--- config.mk ---
export PLATFORM = asap7
export DESIGN_NAME = rf_wb_arbiter
export DESIGN_NICKNAME = d
export VERILOG_FILES = /design/src/rtl/rf_wb_arbiter_pkg.sv /design/src/rtl/rf_wb_arbiter_fifo.sv /design/src/rtl/rf_wb_arbiter.sv
export SDC_FILE = /design/constraint.sdc
export NUM_CORES = 1
export LEC_CHECK = 0
export BUFFER_PORTS_ARGS = -buffer_cell BUFx4_ASAP7_75t_R
export CAP_MARGIN = 10
export CORE_MARGIN = 1.5
export CORE_UTILIZATION = 38
export CORNER = BC
export CTS_BUF_LIST = BUFx8_ASAP7_75t_R
export DETAILED_ROUTE_END_ITERATION = 12
export PLACE_DENSITY = 0.58
export SLEW_MARGIN = 20
export SYNTH_ARGS = -nofsm -noshare
export SYNTH_HDL_FRONTEND = slang
export SYNTH_SLANG_ARGS = --single-unit
--- constraint.sdc ---
# times in ps, capacitances in fF
create_clock -name clk -period 210 [get_ports clk]
set_input_delay 42 -clock clk [delete_from_list [all_inputs] [get_ports clk]]
set_output_delay 42 -clock clk [all_outputs]
set_load 10 [all_outputs]
--- src/rtl/rf_wb_arbiter_pkg.sv ---
// Shared types and constants for the register-file writeback arbiter.
package rf_wb_arbiter_pkg;

  localparam int unsigned DATA_W   = 32;
  localparam int unsigned ADDR_W   = 5;
  localparam int unsigned NUM_REGS = 1 << ADDR_W;

  localparam logic [ADDR_W-1:0] ZERO_REG = ADDR_W'(31);

  typedef struct packed {
    logic [ADDR_W-1:0] wa;
    logic [DATA_W-1:0] wd;
  } wb_req_t;

  typedef enum logic {
    GNT_ALU = 1'b0,
    GNT_LD  = 1'b1
  } grant_t;

endpackage

--- src/rtl/rf_wb_arbiter_fifo.sv ---
// Small skid FIFO holding pending writeback requests for one source.
module rf_wb_arbiter_fifo
  import rf_wb_arbiter_pkg::*;
#(
  parameter int unsigned DEPTH = 2
) (
  input  logic                       clk,
  input  logic                       rst_n,
  input  logic                       push_i,
  input  wb_req_t                    data_i,
  input  logic                       pop_i,
  output logic                       empty_c,
  output wb_req_t                    head_c,
  output logic [$clog2(DEPTH+1)-1:0] count_o
);

  localparam int unsigned CNT_W = $clog2(DEPTH + 1);
  localparam int unsigned PTR_W = $clog2(DEPTH);

  wb_req_t            mem_q [DEPTH];
  logic [PTR_W-1:0]   wr_ptr_q, wr_ptr_d;
  logic [PTR_W-1:0]   rd_ptr_q, rd_ptr_d;
  logic [CNT_W-1:0]   count_q, count_d;
  logic               push_ok, pop_ok;

  assign empty_c = (count_q == '0);
  assign head_c  = mem_q[rd_ptr_q];
  assign count_o = count_q;

  // Pointers wrap naturally because DEPTH is a power of two.
  always_comb begin
    push_ok  = push_i && (count_q != CNT_W'(DEPTH));
    pop_ok   = pop_i && !empty_c;
    wr_ptr_d = wr_ptr_q + PTR_W'(push_ok);
    rd_ptr_d = rd_ptr_q + PTR_W'(pop_ok);
    count_d  = count_q + CNT_W'(push_ok) - CNT_W'(pop_ok);
  end

  always_ff @(posedge clk) begin
    if (!rst_n) begin
      wr_ptr_q <= '0;
      rd_ptr_q <= '0;
      count_q  <= '0;
    end else begin
      wr_ptr_q <= wr_ptr_d;
      rd_ptr_q <= rd_ptr_d;
      count_q  <= count_d;
    end
  end

  always_ff @(posedge clk) begin
    if (push_ok) mem_q[wr_ptr_q] <= data_i;
  end

endmodule

--- src/rtl/rf_wb_arbiter.sv ---
// Round-robin scheduler of ALU/load writebacks onto the single register-file
// write port, plus a busy scoreboard of destinations with writes in flight.
module rf_wb_arbiter
  import rf_wb_arbiter_pkg::*;
#(
  parameter int unsigned RF_ADDR_W  = 6,
  parameter int unsigned FIFO_DEPTH = 2
) (
  input  logic                 clk,
  input  logic                 rst_n,
  input  logic                 issue_valid,
  input  logic [ADDR_W-1:0]    issue_wa,
  input  logic                 alu_valid,
  output logic                 alu_ready,
  input  logic [ADDR_W-1:0]    alu_wa,
  input  logic [DATA_W-1:0]    alu_wd,
  input  logic                 ld_valid,
  output logic                 ld_ready,
  input  logic [ADDR_W-1:0]    ld_wa,
  input  logic [DATA_W-1:0]    ld_wd,
  output logic                 rf_we,
  output logic [RF_ADDR_W-1:0] rf_wa,
  output logic [DATA_W-1:0]    rf_wd,
  output logic [NUM_REGS-1:0]  busy
);

  localparam int unsigned CNT_W = $clog2(FIFO_DEPTH + 1);

  logic             alu_pop, ld_pop, alu_empty, ld_empty;
  logic [CNT_W-1:0] alu_count, ld_count;
  wb_req_t          alu_head, ld_head, win_head;

  grant_t               last_grant_q, last_grant_d;
  logic                 rf_we_q, rf_we_d;
  logic [RF_ADDR_W-1:0] rf_wa_q, rf_wa_d;
  logic [DATA_W-1:0]    rf_wd_q, rf_wd_d;
  logic [NUM_REGS-1:0]  busy_q, busy_d;

  // Ready depends on occupancy only, so a full FIFO never sees push+pop together.
  assign alu_ready = rst_n && (alu_count < CNT_W'(FIFO_DEPTH));
  assign ld_ready  = rst_n && (ld_count < CNT_W'(FIFO_DEPTH));

  rf_wb_arbiter_fifo #(.DEPTH(FIFO_DEPTH)) u_alu_fifo (
    .clk     (clk),
    .rst_n   (rst_n),
    .push_i  (alu_valid && alu_ready),
    .data_i  ('{wa: alu_wa, wd: alu_wd}),
    .pop_i   (alu_pop),
    .empty_c (alu_empty),
    .head_c  (alu_head),
    .count_o (alu_count)
  );

  rf_wb_arbiter_fifo #(.DEPTH(FIFO_DEPTH)) u_ld_fifo (
    .clk     (clk),
    .rst_n   (rst_n),
    .push_i  (ld_valid && ld_ready),
    .data_i  ('{wa: ld_wa, wd: ld_wd}),
    .pop_i   (ld_pop),
    .empty_c (ld_empty),
    .head_c  (ld_head),
    .count_o (ld_count)
  );

  always_comb begin
    alu_pop      = 1'b0;
    ld_pop       = 1'b0;
    win_head     = alu_head;
    last_grant_d = last_grant_q;
    rf_we_d      = 1'b0;
    rf_wa_d      = rf_wa_q;
    rf_wd_d      = rf_wd_q;
    busy_d       = busy_q;

    if (!alu_empty && (ld_empty || last_grant_q == GNT_LD)) begin
      alu_pop      = 1'b1;
      last_grant_d = GNT_ALU;
    end else if (!ld_empty) begin
      ld_pop       = 1'b1;
      win_head     = ld_head;
      last_grant_d = GNT_LD;
    end

    // A zero-register entry still consumes its slot but never enables the write.
    if (alu_pop || ld_pop) begin
      rf_we_d = (win_head.wa != ZERO_REG);
      rf_wa_d = RF_ADDR_W'(win_head.wa);
      rf_wd_d = win_head.wd;
    end

    // Set after clear so a same-edge reissue keeps the register busy.
    if (rf_we_d) busy_d[win_head.wa] = 1'b0;
    if (issue_valid && issue_wa != ZERO_REG) busy_d[issue_wa] = 1'b1;
    busy_d[ZERO_REG] = 1'b0;
  end

  always_ff @(posedge clk) begin
    if (!rst_n) begin
      last_grant_q <= GNT_LD;
      rf_we_q      <= 1'b0;
      rf_wa_q      <= '0;
      rf_wd_q      <= '0;
      busy_q       <= '0;
    end else begin
      last_grant_q <= last_grant_d;
      rf_we_q      <= rf_we_d;
      rf_wa_q      <= rf_wa_d;
      rf_wd_q      <= rf_wd_d;
      busy_q       <= busy_d;
    end
  end

  assign rf_we = rf_we_q;
  assign rf_wa = rf_wa_q;
  assign rf_wd = rf_wd_q;
  assign busy  = busy_q;

endmodule

==> results of run 1 <==
==> stage by stage <==
stage	util (%)	total power [µW]	cells	instance area [µm²]
floorplan	-	3680	1209	154
global placement	42.9	3980	1469	173
detailed placement	42.9	3980	1469	173
CTS	45.9	5350	1591	185
global route	46.0	5490	1593	185
finish	46.0	5320	1593	185
==> power by group <==
group | switching (µW) | leakage (µW) | internal [µW]
sequential | 227 | 0.0359 | 2140
combinational | 806 | 0.0786 | 790
clock | 595 | 0.00562 | 763
==> worst max-delay path: stages (launching register included) <==
cell      delay [ps]
DFFHQNx1          44
INVx2             13
BUFx24            24
OA211x2           47
OR3x1             21
OA211x2           25
==> metal layers <==
metal	global-route usage [%]	part of all wire, %	vias to the layer above
M1	-	-	4467
M2	17.0	39	5754
M5	1.88	3.3	0
M7	0	0	-
M3	16.9	50	485
M4	2.73	7.8	111
M6	0	0	0
==> final cells by class <==
type	count	area, µm²
Multi-Input combinational cell	764	75.4
Tie cell	2	0.0875
Clock buffer	35	6.12
Timing Repair Buffer	272	26.1
Sequential cell	228	66.5
Clock inverter	12	0.612
Inverter	132	5.82
Fill cell	2064	217
Tap cell	148	4.32
==> placed cells by master, fill, tap and decap left out, drive strengths merged, types with 11 or more instances in the layout <==
cell | synthesis | layout
BUF | 83 | 307
DFFHQN | 228 | 228
AO21 | 219 | 219
NOR2 | 152 | 152
INV | 132 | 144
OA211 | 96 | 96
NAND2 | 73 | 73
AND2 | 70 | 70
OR3 | 31 | 31
AND3 | 28 | 28
OA31 | 25 | 25
OR4 | 16 | 16
OA21 | 12 | 12
AOI21 | 11 | 11
OR2 | 11 | 11
==> logic make-up (layout without fill, tap and decap cells) <==
| family | Yosys count | in the layout | share of synthesized area (%) |
|---|---|---|---|
| compound gates | 376 | 376 | 25.9 |
| xor+xnor | 4 | 4 | 0.416 |
| buf+inv | 215 | 451 | 8.10 |
| flops | 228 | 228 | 43.1 |
| other cells | 1 | 2 | 0.0283 |
| simple gates | 384 | 384 | 22.5 |
==> state kept, by name, indices dropped and copies added, names as in the netlist, 2 cells and up, named ones only <==
signal              cells
u_alu_fifo.mem_q       74
rf_wa                   5
u_alu_fifo.count_o      2
busy                   31
u_ld_fifo.mem_q        74
rf_wd                  32
u_ld_fifo.count_o       2
==> worst paths after layout <==
check                                       startpoint                 endpoint  slack [ps]  cells past startpoint
worst min register to register  u_ld_fifo.mem_q[1][33]   u_ld_fifo.mem_q[1][33]          37                      1
worst min-delay path                        alu_wd[19]  u_alu_fifo.mem_q[1][19]           8                      3
worst max-delay path                          register                 rf_wd[7]          -3                      5
worst max register to register                register                 rf_wd[7]          -3                      5
==> cell usage after synthesis <==
master	number	share of area (%)
NOR3x1	1	0.10
INVx3	1	0.047
OR3x1	31	1.8
AND4x1	2	0.13
OA211x2	96	7.3
NAND2x1	72	4.1
DFFHQNx1	228	43
OA31x2	25	3.5
AO221x1	5	0.47
AND2x4	9	0.85
OA21x2	12	0.79
BUFx4f	3	0.23
XNOR2x2	4	0.42
NAND2x2	1	0.094
NOR2x1	149	8.4
AND3x1	28	1.6
AND2x2	61	3.5
AO21x1	219	12
BUFx2	57	2.7
INVx1	130	3.7
INVx2	1	0.038
OR2x2	11	0.62
TIELOx1	1	0.028
NOR2x2	3	0.28
BUFx6f	3	0.28
BUFx3	20	1.1
OR4x1	16	1.1
AOI21x1	11	0.83
OAI21x1	7	0.53
AO33x2	1	0.094
==> timing repair <==
action / in CTS / in global routing
setup buffers: 1 / 2
hold buffers: 74 / 0
hold endpoints to repair: 148 / 0
endpoints found under the setup margin: 1 / 2
gates resized for setup: 0 / 1
==> results.sh, run 1 <==
export IMPL_path_clk_slew_ps=12
export IMPL_nets=1512
export IMPL_min_path_type="input pin to register"
export IMPL_drt_total_wl_um=3610
export IMPL_worstPathArrival_ps=272
export IMPL_drive_gt1_share_pct=37.3
export IMPL_worst_setup_path_type="register to register"
export IMPL_fin_setup_tns_ps=-7.77
export IMPL_overflow=0
export IMPL_wl_m3_um=1810
export IMPL_hold_viol_final=0
export IMPL_wire_per_inst_um=2.27
export IMPL_grt_max_degree=65
export IMPL_area_growth_pct=19.8
export IMPL_grtUsageTotal_pct=7.94
export IMPL_timing_hold_ws_ps=8.08
export IMPL_peakVddDrop_v=0.00972
export IMPL_status="complete, but fails checks"
export IMPL_dp_slack_ps=10.3
export IMPL_layout_min_cycle_time_ps=213
export IMPL_num_antenna_cells=0
export IMPL_violations="setup timing"
export IMPL_grt_pass1_vias=9930
export IMPL_yosysWarningCount=1
export IMPL_dr_wl_m4_um=283
export IMPL_setup_viol=6
export IMPL_worstSetupEndpointType="register"
export IMPL_synth_area_um2=154
export IMPL_vias=10800
export IMPL_clock_path_buffers=3
export IMPL_cts_root_buffer="BUFx8"
export IMPL_max_slew_worst_pin_slew_ps=113
export IMPL_h_tree_depth=1
export IMPL_cts_sinks=228
export IMPL_clk_latency_ps=65
export IMPL_dieWidth_um=23.2
export IMPL_fmaxAchievable_ghz=4.70
export IMPL_m2_length_um=1400
export IMPL_p_leak_uw=0.120
export IMPL_maxCapViolCount=0
export IMPL_first_iter_violations=253
export IMPL_slew_viol_final=0
export IMPL_pwr_density_cell_nw_per_um2=28800
export IMPL_drc=0
export IMPL_grt_pass1_wl_um=5430
export IMPL_avgSynthCellArea_um2=0.128
export IMPL_required_ps=269
export IMPL_ant_nets=0
export IMPL_rows=74
export IMPL_gp_congestion=0.562
export IMPL_core_area_um2=402
export IMPL_cts_tree="built"
export IMPL_synth_cell_types=30
export IMPL_ys_ff_latch=228
export IMPL_start_kind="register"
export IMPL_cts_buffers=28
export IMPL_pin_count=157
export IMPL_max_slew_margin_pct=64.8
export IMPL_synth_seq_area_share_pct=43.1
export IMPL_start_util_pct=38.4
export IMPL_post_dp_hpwl_um=2650
export IMPL_setup_ws_ps=-2.79
export IMPL_post_route_period_util_pct=101
export IMPL_die_y_um=23.2
export IMPL_viasPerCell=6.79
export IMPL_skew_ps=4.49
export IMPL_crit_fanout=64
export IMPL_portBuffers=154
export IMPL_die_area_um2=536
export IMPL_syn_inst=1208
export IMPL_dr_pass1_iters=4
No activity file was read; power rests on OpenSTA's default activity.
==> run 2: changes to the inputs <==
--- a/config.mk
+++ b/config.mk
@@ -12,7 +12,7 @@
 export CORNER = BC
 export CTS_BUF_LIST = BUFx8_ASAP7_75t_R
 export DETAILED_ROUTE_END_ITERATION = 12
-export PLACE_DENSITY = 0.58
+export GPL_TIMING_DRIVEN = 0
 export SLEW_MARGIN = 20
 export SYNTH_ARGS = -nofsm -noshare
 export SYNTH_HDL_FRONTEND = slang
==> results.sh, run 2 (synthesized netlist as in run 1, its figures left out) <==
export IMPL_status="completed"
export IMPL_worstPathArrival_ps=262
export IMPL_gp_congestion=0.587
export IMPL_setup_viol=0
export IMPL_nets=1551
export IMPL_dr_pass1_iters=4
export IMPL_fmaxAchievable_ghz=4.85
export IMPL_portBuffers=151
export IMPL_rows=74
export IMPL_core_area_um2=402
export IMPL_drt_total_wl_um=3900
export IMPL_start_util_pct=38.4
export IMPL_vias=11500
export IMPL_drive_gt1_share_pct=38.9
export IMPL_area_growth_pct=20.7
export IMPL_ant_nets=0
export IMPL_rsz0062_at_grt="no"
export IMPL_max_stage_delay_ps=40
export IMPL_grt_pass1_vias=10600
export IMPL_num_antenna_cells=0
export IMPL_crit_family="buffers and inverters"
export IMPL_layout_min_cycle_time_ps=206
export IMPL_die_y_um=23.2
export IMPL_crit_buf_inv=5
export IMPL_slowest_stage="DFFHQNx1"
export IMPL_stdcell_area_um2=186
export IMPL_grt_max_degree=16
export IMPL_first_iter_violations=209
export IMPL_grt_pass1_wl_um=5810
export IMPL_clk_latency_ps=66
export IMPL_max_slew_worst_pin_slew_ps=57.0
export IMPL_worst_setup_path_type="register to register"
export IMPL_placed_area_um2=174
export IMPL_fin_setup_tns_ps=0
export IMPL_cts_tree="built"
export IMPL_viasPerCell=7.03
export IMPL_cpMostUsedCell="BUFx3"
export IMPL_grtUsageTotal_pct=8.57
export IMPL_clock_path_buffers=3
export IMPL_pwr_density_cell_nw_per_um2=28400
export IMPL_post_dp_hpwl_um=2960
export IMPL_maxCapViolCount=0
export IMPL_utilization_pct=46.3
export IMPL_multi_input_area_um2=75.3
export IMPL_required_ps=266
export IMPL_dieWidth_um=23.2
export IMPL_start_kind="register"
export IMPL_pin_count=157
export IMPL_h_tree_depth=1
export IMPL_drc=0
export IMPL_overflow=0
export IMPL_hold_viol_final=0
export IMPL_max_slew_margin_pct=82.2
export IMPL_cts_buffers=28
export IMPL_cts_root_buffer="BUFx8"
export IMPL_crit_fanout=10
export IMPL_regArea_um2=66.5
export IMPL_wire_per_inst_um=2.39
export IMPL_path_clk_slew_ps=12
export IMPL_worstSetupEndpointType="register"
export IMPL_skew_ps=4.65
export IMPL_reg2reg_slack_ps=4
export IMPL_p_leak_uw=0.120
export IMPL_cts_sinks=228
export IMPL_nFillCells=2162
export IMPL_min_path_type="input pin to register"
export IMPL_final_cell_mix="DFFHQNx1 (225), AO21x1 (219), BUFx4 (151), NOR2x1 (149), INVx1 (137)"
export IMPL_final_common_cell="DFFHQNx1"
export IMPL_peakVddDrop_v=0.00868
export IMPL_slew_viol_final=0
export IMPL_cp_cell_sequence="BUFx6f, INVx3, BUFx4f, BUFx3, BUFx3, AO21x1, NAND2x1, OA211x2"
export IMPL_die_area_um2=536
export IMPL_total_power_uw=5280
export IMPL_post_route_period_util_pct=98.2
[run 2: tightest hold or removal path: stages]
cell	delay (ps)
BUFx2	10
BUFx4	17
AO21x1	15
[run 2: area by class of cell]
cell class                      instances  share of cell area (%)
Multi-Input combinational cell        764                    40.4
Sequential cell                       228                    35.7
Timing Repair Buffer                  228                    11.3
Buffer                                 83                    3.60
Inverter                              132                    3.12
Clock buffer                           31                    2.91
Tap cell                              148                    2.32
Clock inverter                         14                   0.548
Tie cell                                2                  0.0470
[run 2: repair_timing]
action                                 CTS  global route
gates resized for setup                  1             3
gates cloned                             0             0
hold buffers                            74             0
setup buffers                            1             2
endpoints found under the hold margin  148             0
pin swaps                                0             1
setup endpoints to repair                1            21
[run 2: path summary, 6_finish.rpt]
check | depth (start not counted) | from | end
min reg2reg | 1 | u_ld_fifo.mem_q[1][33] | u_ld_fifo.mem_q[1][33]
max | 8 | register | rf_wd[24]
max reg2reg | 8 | register | rf_wd[24]
min | 3 | alu_wd[1] | u_alu_fifo.mem_q[0][1]
[run 2: per-stage QoR]
stage / cells / hold slack [ps] / setup slack [ps]
2_1_floorplan: 1209 / 34.0 / 15.7
3_3_place_gp: 1508 / 36.0 / -0.543
3_5_place_dp: 1508 / 36.4 / -0.377
4_1_cts: 1628 / 4.12 / 0.764
5_1_grt: 1630 / 3.48 / 0.409
6_report: 1630 / 6.45 / 3.79
[run 2: where the power goes]
group          internal, µW  total [µW]  switching [µW]
combinational           797        1630             835
sequential             2140        2360             219
clock                   686        1290             607
[run 2: metal layers]
| layer | track usage [%] | vias to the layer above | routed length (µm) |
|---|---|---|---|
| M1 | - | 4543 | - |
| M2 | 19.4 | 6223 | 1560 |
| M3 | 17.4 | 573 | 1850 |
| M4 | 2.69 | 120 | 332 |
| M5 | 2.10 | 2 | 152 |
| M6 | 0 | 2 | 0 |
| M7 | 0 | - | 1 |
==> run 3: changes to the inputs <==
--- a/config.mk
+++ b/config.mk
@@ -13,6 +13,7 @@
 export CTS_BUF_LIST = BUFx8_ASAP7_75t_R
 export DETAILED_ROUTE_END_ITERATION = 12
 export GPL_TIMING_DRIVEN = 0
+export SETUP_SLACK_MARGIN = 40.0
 export SLEW_MARGIN = 20
 export SYNTH_ARGS = -nofsm -noshare
 export SYNTH_HDL_FRONTEND = slang
==> results.sh, run 3 (synthesized netlist as in run 1, its figures left out) <==
export IMPL_min_path_type="input pin to register"
export IMPL_fmaxAchievable_ghz=4.94
export IMPL_worstPathArrival_ps=265
export IMPL_cp_cell_sequence="BUFx6f, NAND2x2, AO21x2, BUFx6f, OA211x2, OR3x1, OA211x2"
export IMPL_worstSetupEndpointType="register"
export IMPL_post_route_period_util_pct=96.4
export IMPL_maxCapViolCount=0
export IMPL_pwr_density_cell_nw_per_um2=27200
export IMPL_core_area_um2=402
export IMPL_drive_gt1_share_pct=48.9
export IMPL_post_dp_hpwl_um=2990
export IMPL_rsz0062_at_grt="yes"
export IMPL_r2r_start="u_ld_fifo.count_o[1]"
export IMPL_setup_viol=0
export IMPL_cts_sinks=228
export IMPL_final_cell_mix="DFFHQNx1 (226), AO21x1 (218), BUFx6f (117), NOR2x1 (114), BUFx2 (105)"
export IMPL_dieWidth_um=23.2
export IMPL_clk_latency_ps=67
export IMPL_drt_total_wl_um=4180
export IMPL_overflow=0
export IMPL_p_leak_uw=0.148
export IMPL_h_tree_depth=1
export IMPL_required_ps=272
export IMPL_crit_fanout=7
export IMPL_final_common_cell="DFFHQNx1"
export IMPL_cts_root_buffer="BUFx8"
export IMPL_rows=74
export IMPL_fin_setup_tns_ps=0
export IMPL_grt_max_degree=16
export IMPL_gp_congestion=0.559
export IMPL_num_antenna_cells=0
export IMPL_start_kind="register"
export IMPL_reg2reg_slack_ps=8
export IMPL_cts_tree="built"
export IMPL_skew_ps=5.09
export IMPL_first_iter_violations=248
export IMPL_start_util_pct=38.4
export IMPL_drc=0
export IMPL_grt_pass1_wl_um=6100
export IMPL_max_slew_margin_pct=83.0
export IMPL_layout_min_cycle_time_ps=202
export IMPL_max_stage_delay_ps=48
export IMPL_wire_per_inst_um=2.41
export IMPL_ant_nets=0
export IMPL_max_slew_worst_pin_slew_ps=54.3
export IMPL_area_growth_pct=34.8
export IMPL_crit_buf_inv=2
export IMPL_clock_path_buffers=3
export IMPL_hold_viol_final=0
export IMPL_m2_length_um=1620
export IMPL_die_y_um=23.2
export IMPL_viasPerCell=6.96
export IMPL_min_path_cells=3
export IMPL_peakVddDrop_v=0.00714
export IMPL_vias=12100
export IMPL_dr_wl_m4_um=346
export IMPL_worst_setup_path_type="register to register"
export IMPL_status="completed"
export IMPL_pin_count=157
export IMPL_hold_end="u_alu_fifo.mem_q[1][29]"
export IMPL_grt_pass1_vias=11200
export IMPL_slew_viol_final=0
export IMPL_slowest_stage="DFFHQNx2"
export IMPL_die_area_um2=536
export IMPL_wl_m3_um=2070
export IMPL_timing_rr_end="rf_wd[14]"
export IMPL_path_clk_slew_ps=14
export IMPL_nets=1648
export IMPL_crit_family="compound AO/OA/AOI/OAI gates"
export IMPL_hp_start="alu_wd[29]"
export IMPL_dr_pass1_iters=4
export IMPL_grtUsageTotal_pct=9.02
export IMPL_cts_buffers=28
export IMPL_nFillCells=2074
export IMPL_portBuffers=151
export IMPL_utilization_pct=51.7
export IMPL_reg2reg_depth=7
==> run 3: cell count changes in the layout (fill, tap and decap cells not counted), sizes merged <==
cell / change
BUF: +101
INV: -1
NOR2: +1
==> run 3: layout make-up <==
cell class / instances / area (µm²) / share of cell area [%]
plain buffers: 83 / 10.6 / 5.07
flip-flops and latches: 228 / 66.5 / 32.0
clock buffers: 36 / 6.30 / 3.03
multi-input cells: 765 / 78.2 / 37.6
well taps: 148 / 4.32 / 2.07
tie cells: 2 / 0.0875 / 0.0420
clock inverters: 13 / 0.962 / 0.463
inverters: 132 / 6.65 / 3.20
repair buffers: 324 / 34.5 / 16.6
==> run 3: worst max path at each step <==
| stage | from | endpoint | slack [ps] | depth (start not counted) |
|---|---|---|---|---|
| final | u_ld_fifo.count_o[1] | rf_wd[14] | 8 | 7 |
| after global routing | u_ld_fifo.count_o[1] | busy[2] | 5 | 7 |
| after CTS | u_ld_fifo.count_o[1] | ld_ready | 9 | 2 |
| after detailed placement | register | rf_wd[9] | 3 | 8 |
| after global placement | register | rf_wd[9] | 4 | 8 |
| after floorplan | u_ld_fifo.count_o[1] | rf_we | 22 | 6 |
==> run 3: power breakdown <==
group	switching (µW)	internal (µW)	total, µW	leakage (µW)
sequential	256	2140	2400	0.0360
clock	624	791	1410	0.00589
combinational	882	963	1840	0.106
==> run 3: timing repair <==
| action | 4_1_cts | 5_1_grt |
|---|---|---|
| hold buffers | 74 | 0 |
| resized for setup | 222 | 96 |
| pin swaps | 25 | 13 |
| hold endpoints to repair | 148 | 0 |
| setup endpoints to repair | 184 | 239 |
| cloned | 7 | 11 |
| setup buffers | 54 | 28 |
==> run 3: worst register-to-register path, stage delays in order, from the launching register on <==
cell and delay (ps):
DFFHQNx2 48, BUFx6f 17, NAND2x2 11, AO21x2 28, BUFx6f 18, OA211x2 30, OR3x1 21, OA211x2 25
==> run 3: routing by layer <==
metal,track usage (%),share of wire [%]
M2,19.8,39
M3,19.3,50
M4,2.52,8.3
M5,1.96,3.3
M6,0,0
M7,0,0
==> run 3: through the flow <==
step | instance area [µm²] | instances | total power (µW) | hold slack [ps] | worst slack, ps
floorplan | 158 | 1209 | 3740 | 34.0 | 21.8
global placement | 178 | 1508 | 4060 | 34.9 | 3.58
detailed placement | 178 | 1508 | 4070 | 35.1 | 3.12
CTS | 201 | 1692 | 5610 | 3.03 | 8.83
global route | 208 | 1731 | 5820 | 1.80 | 5.25
finish | 208 | 1731 | 5660 | 5.74 | 7.52
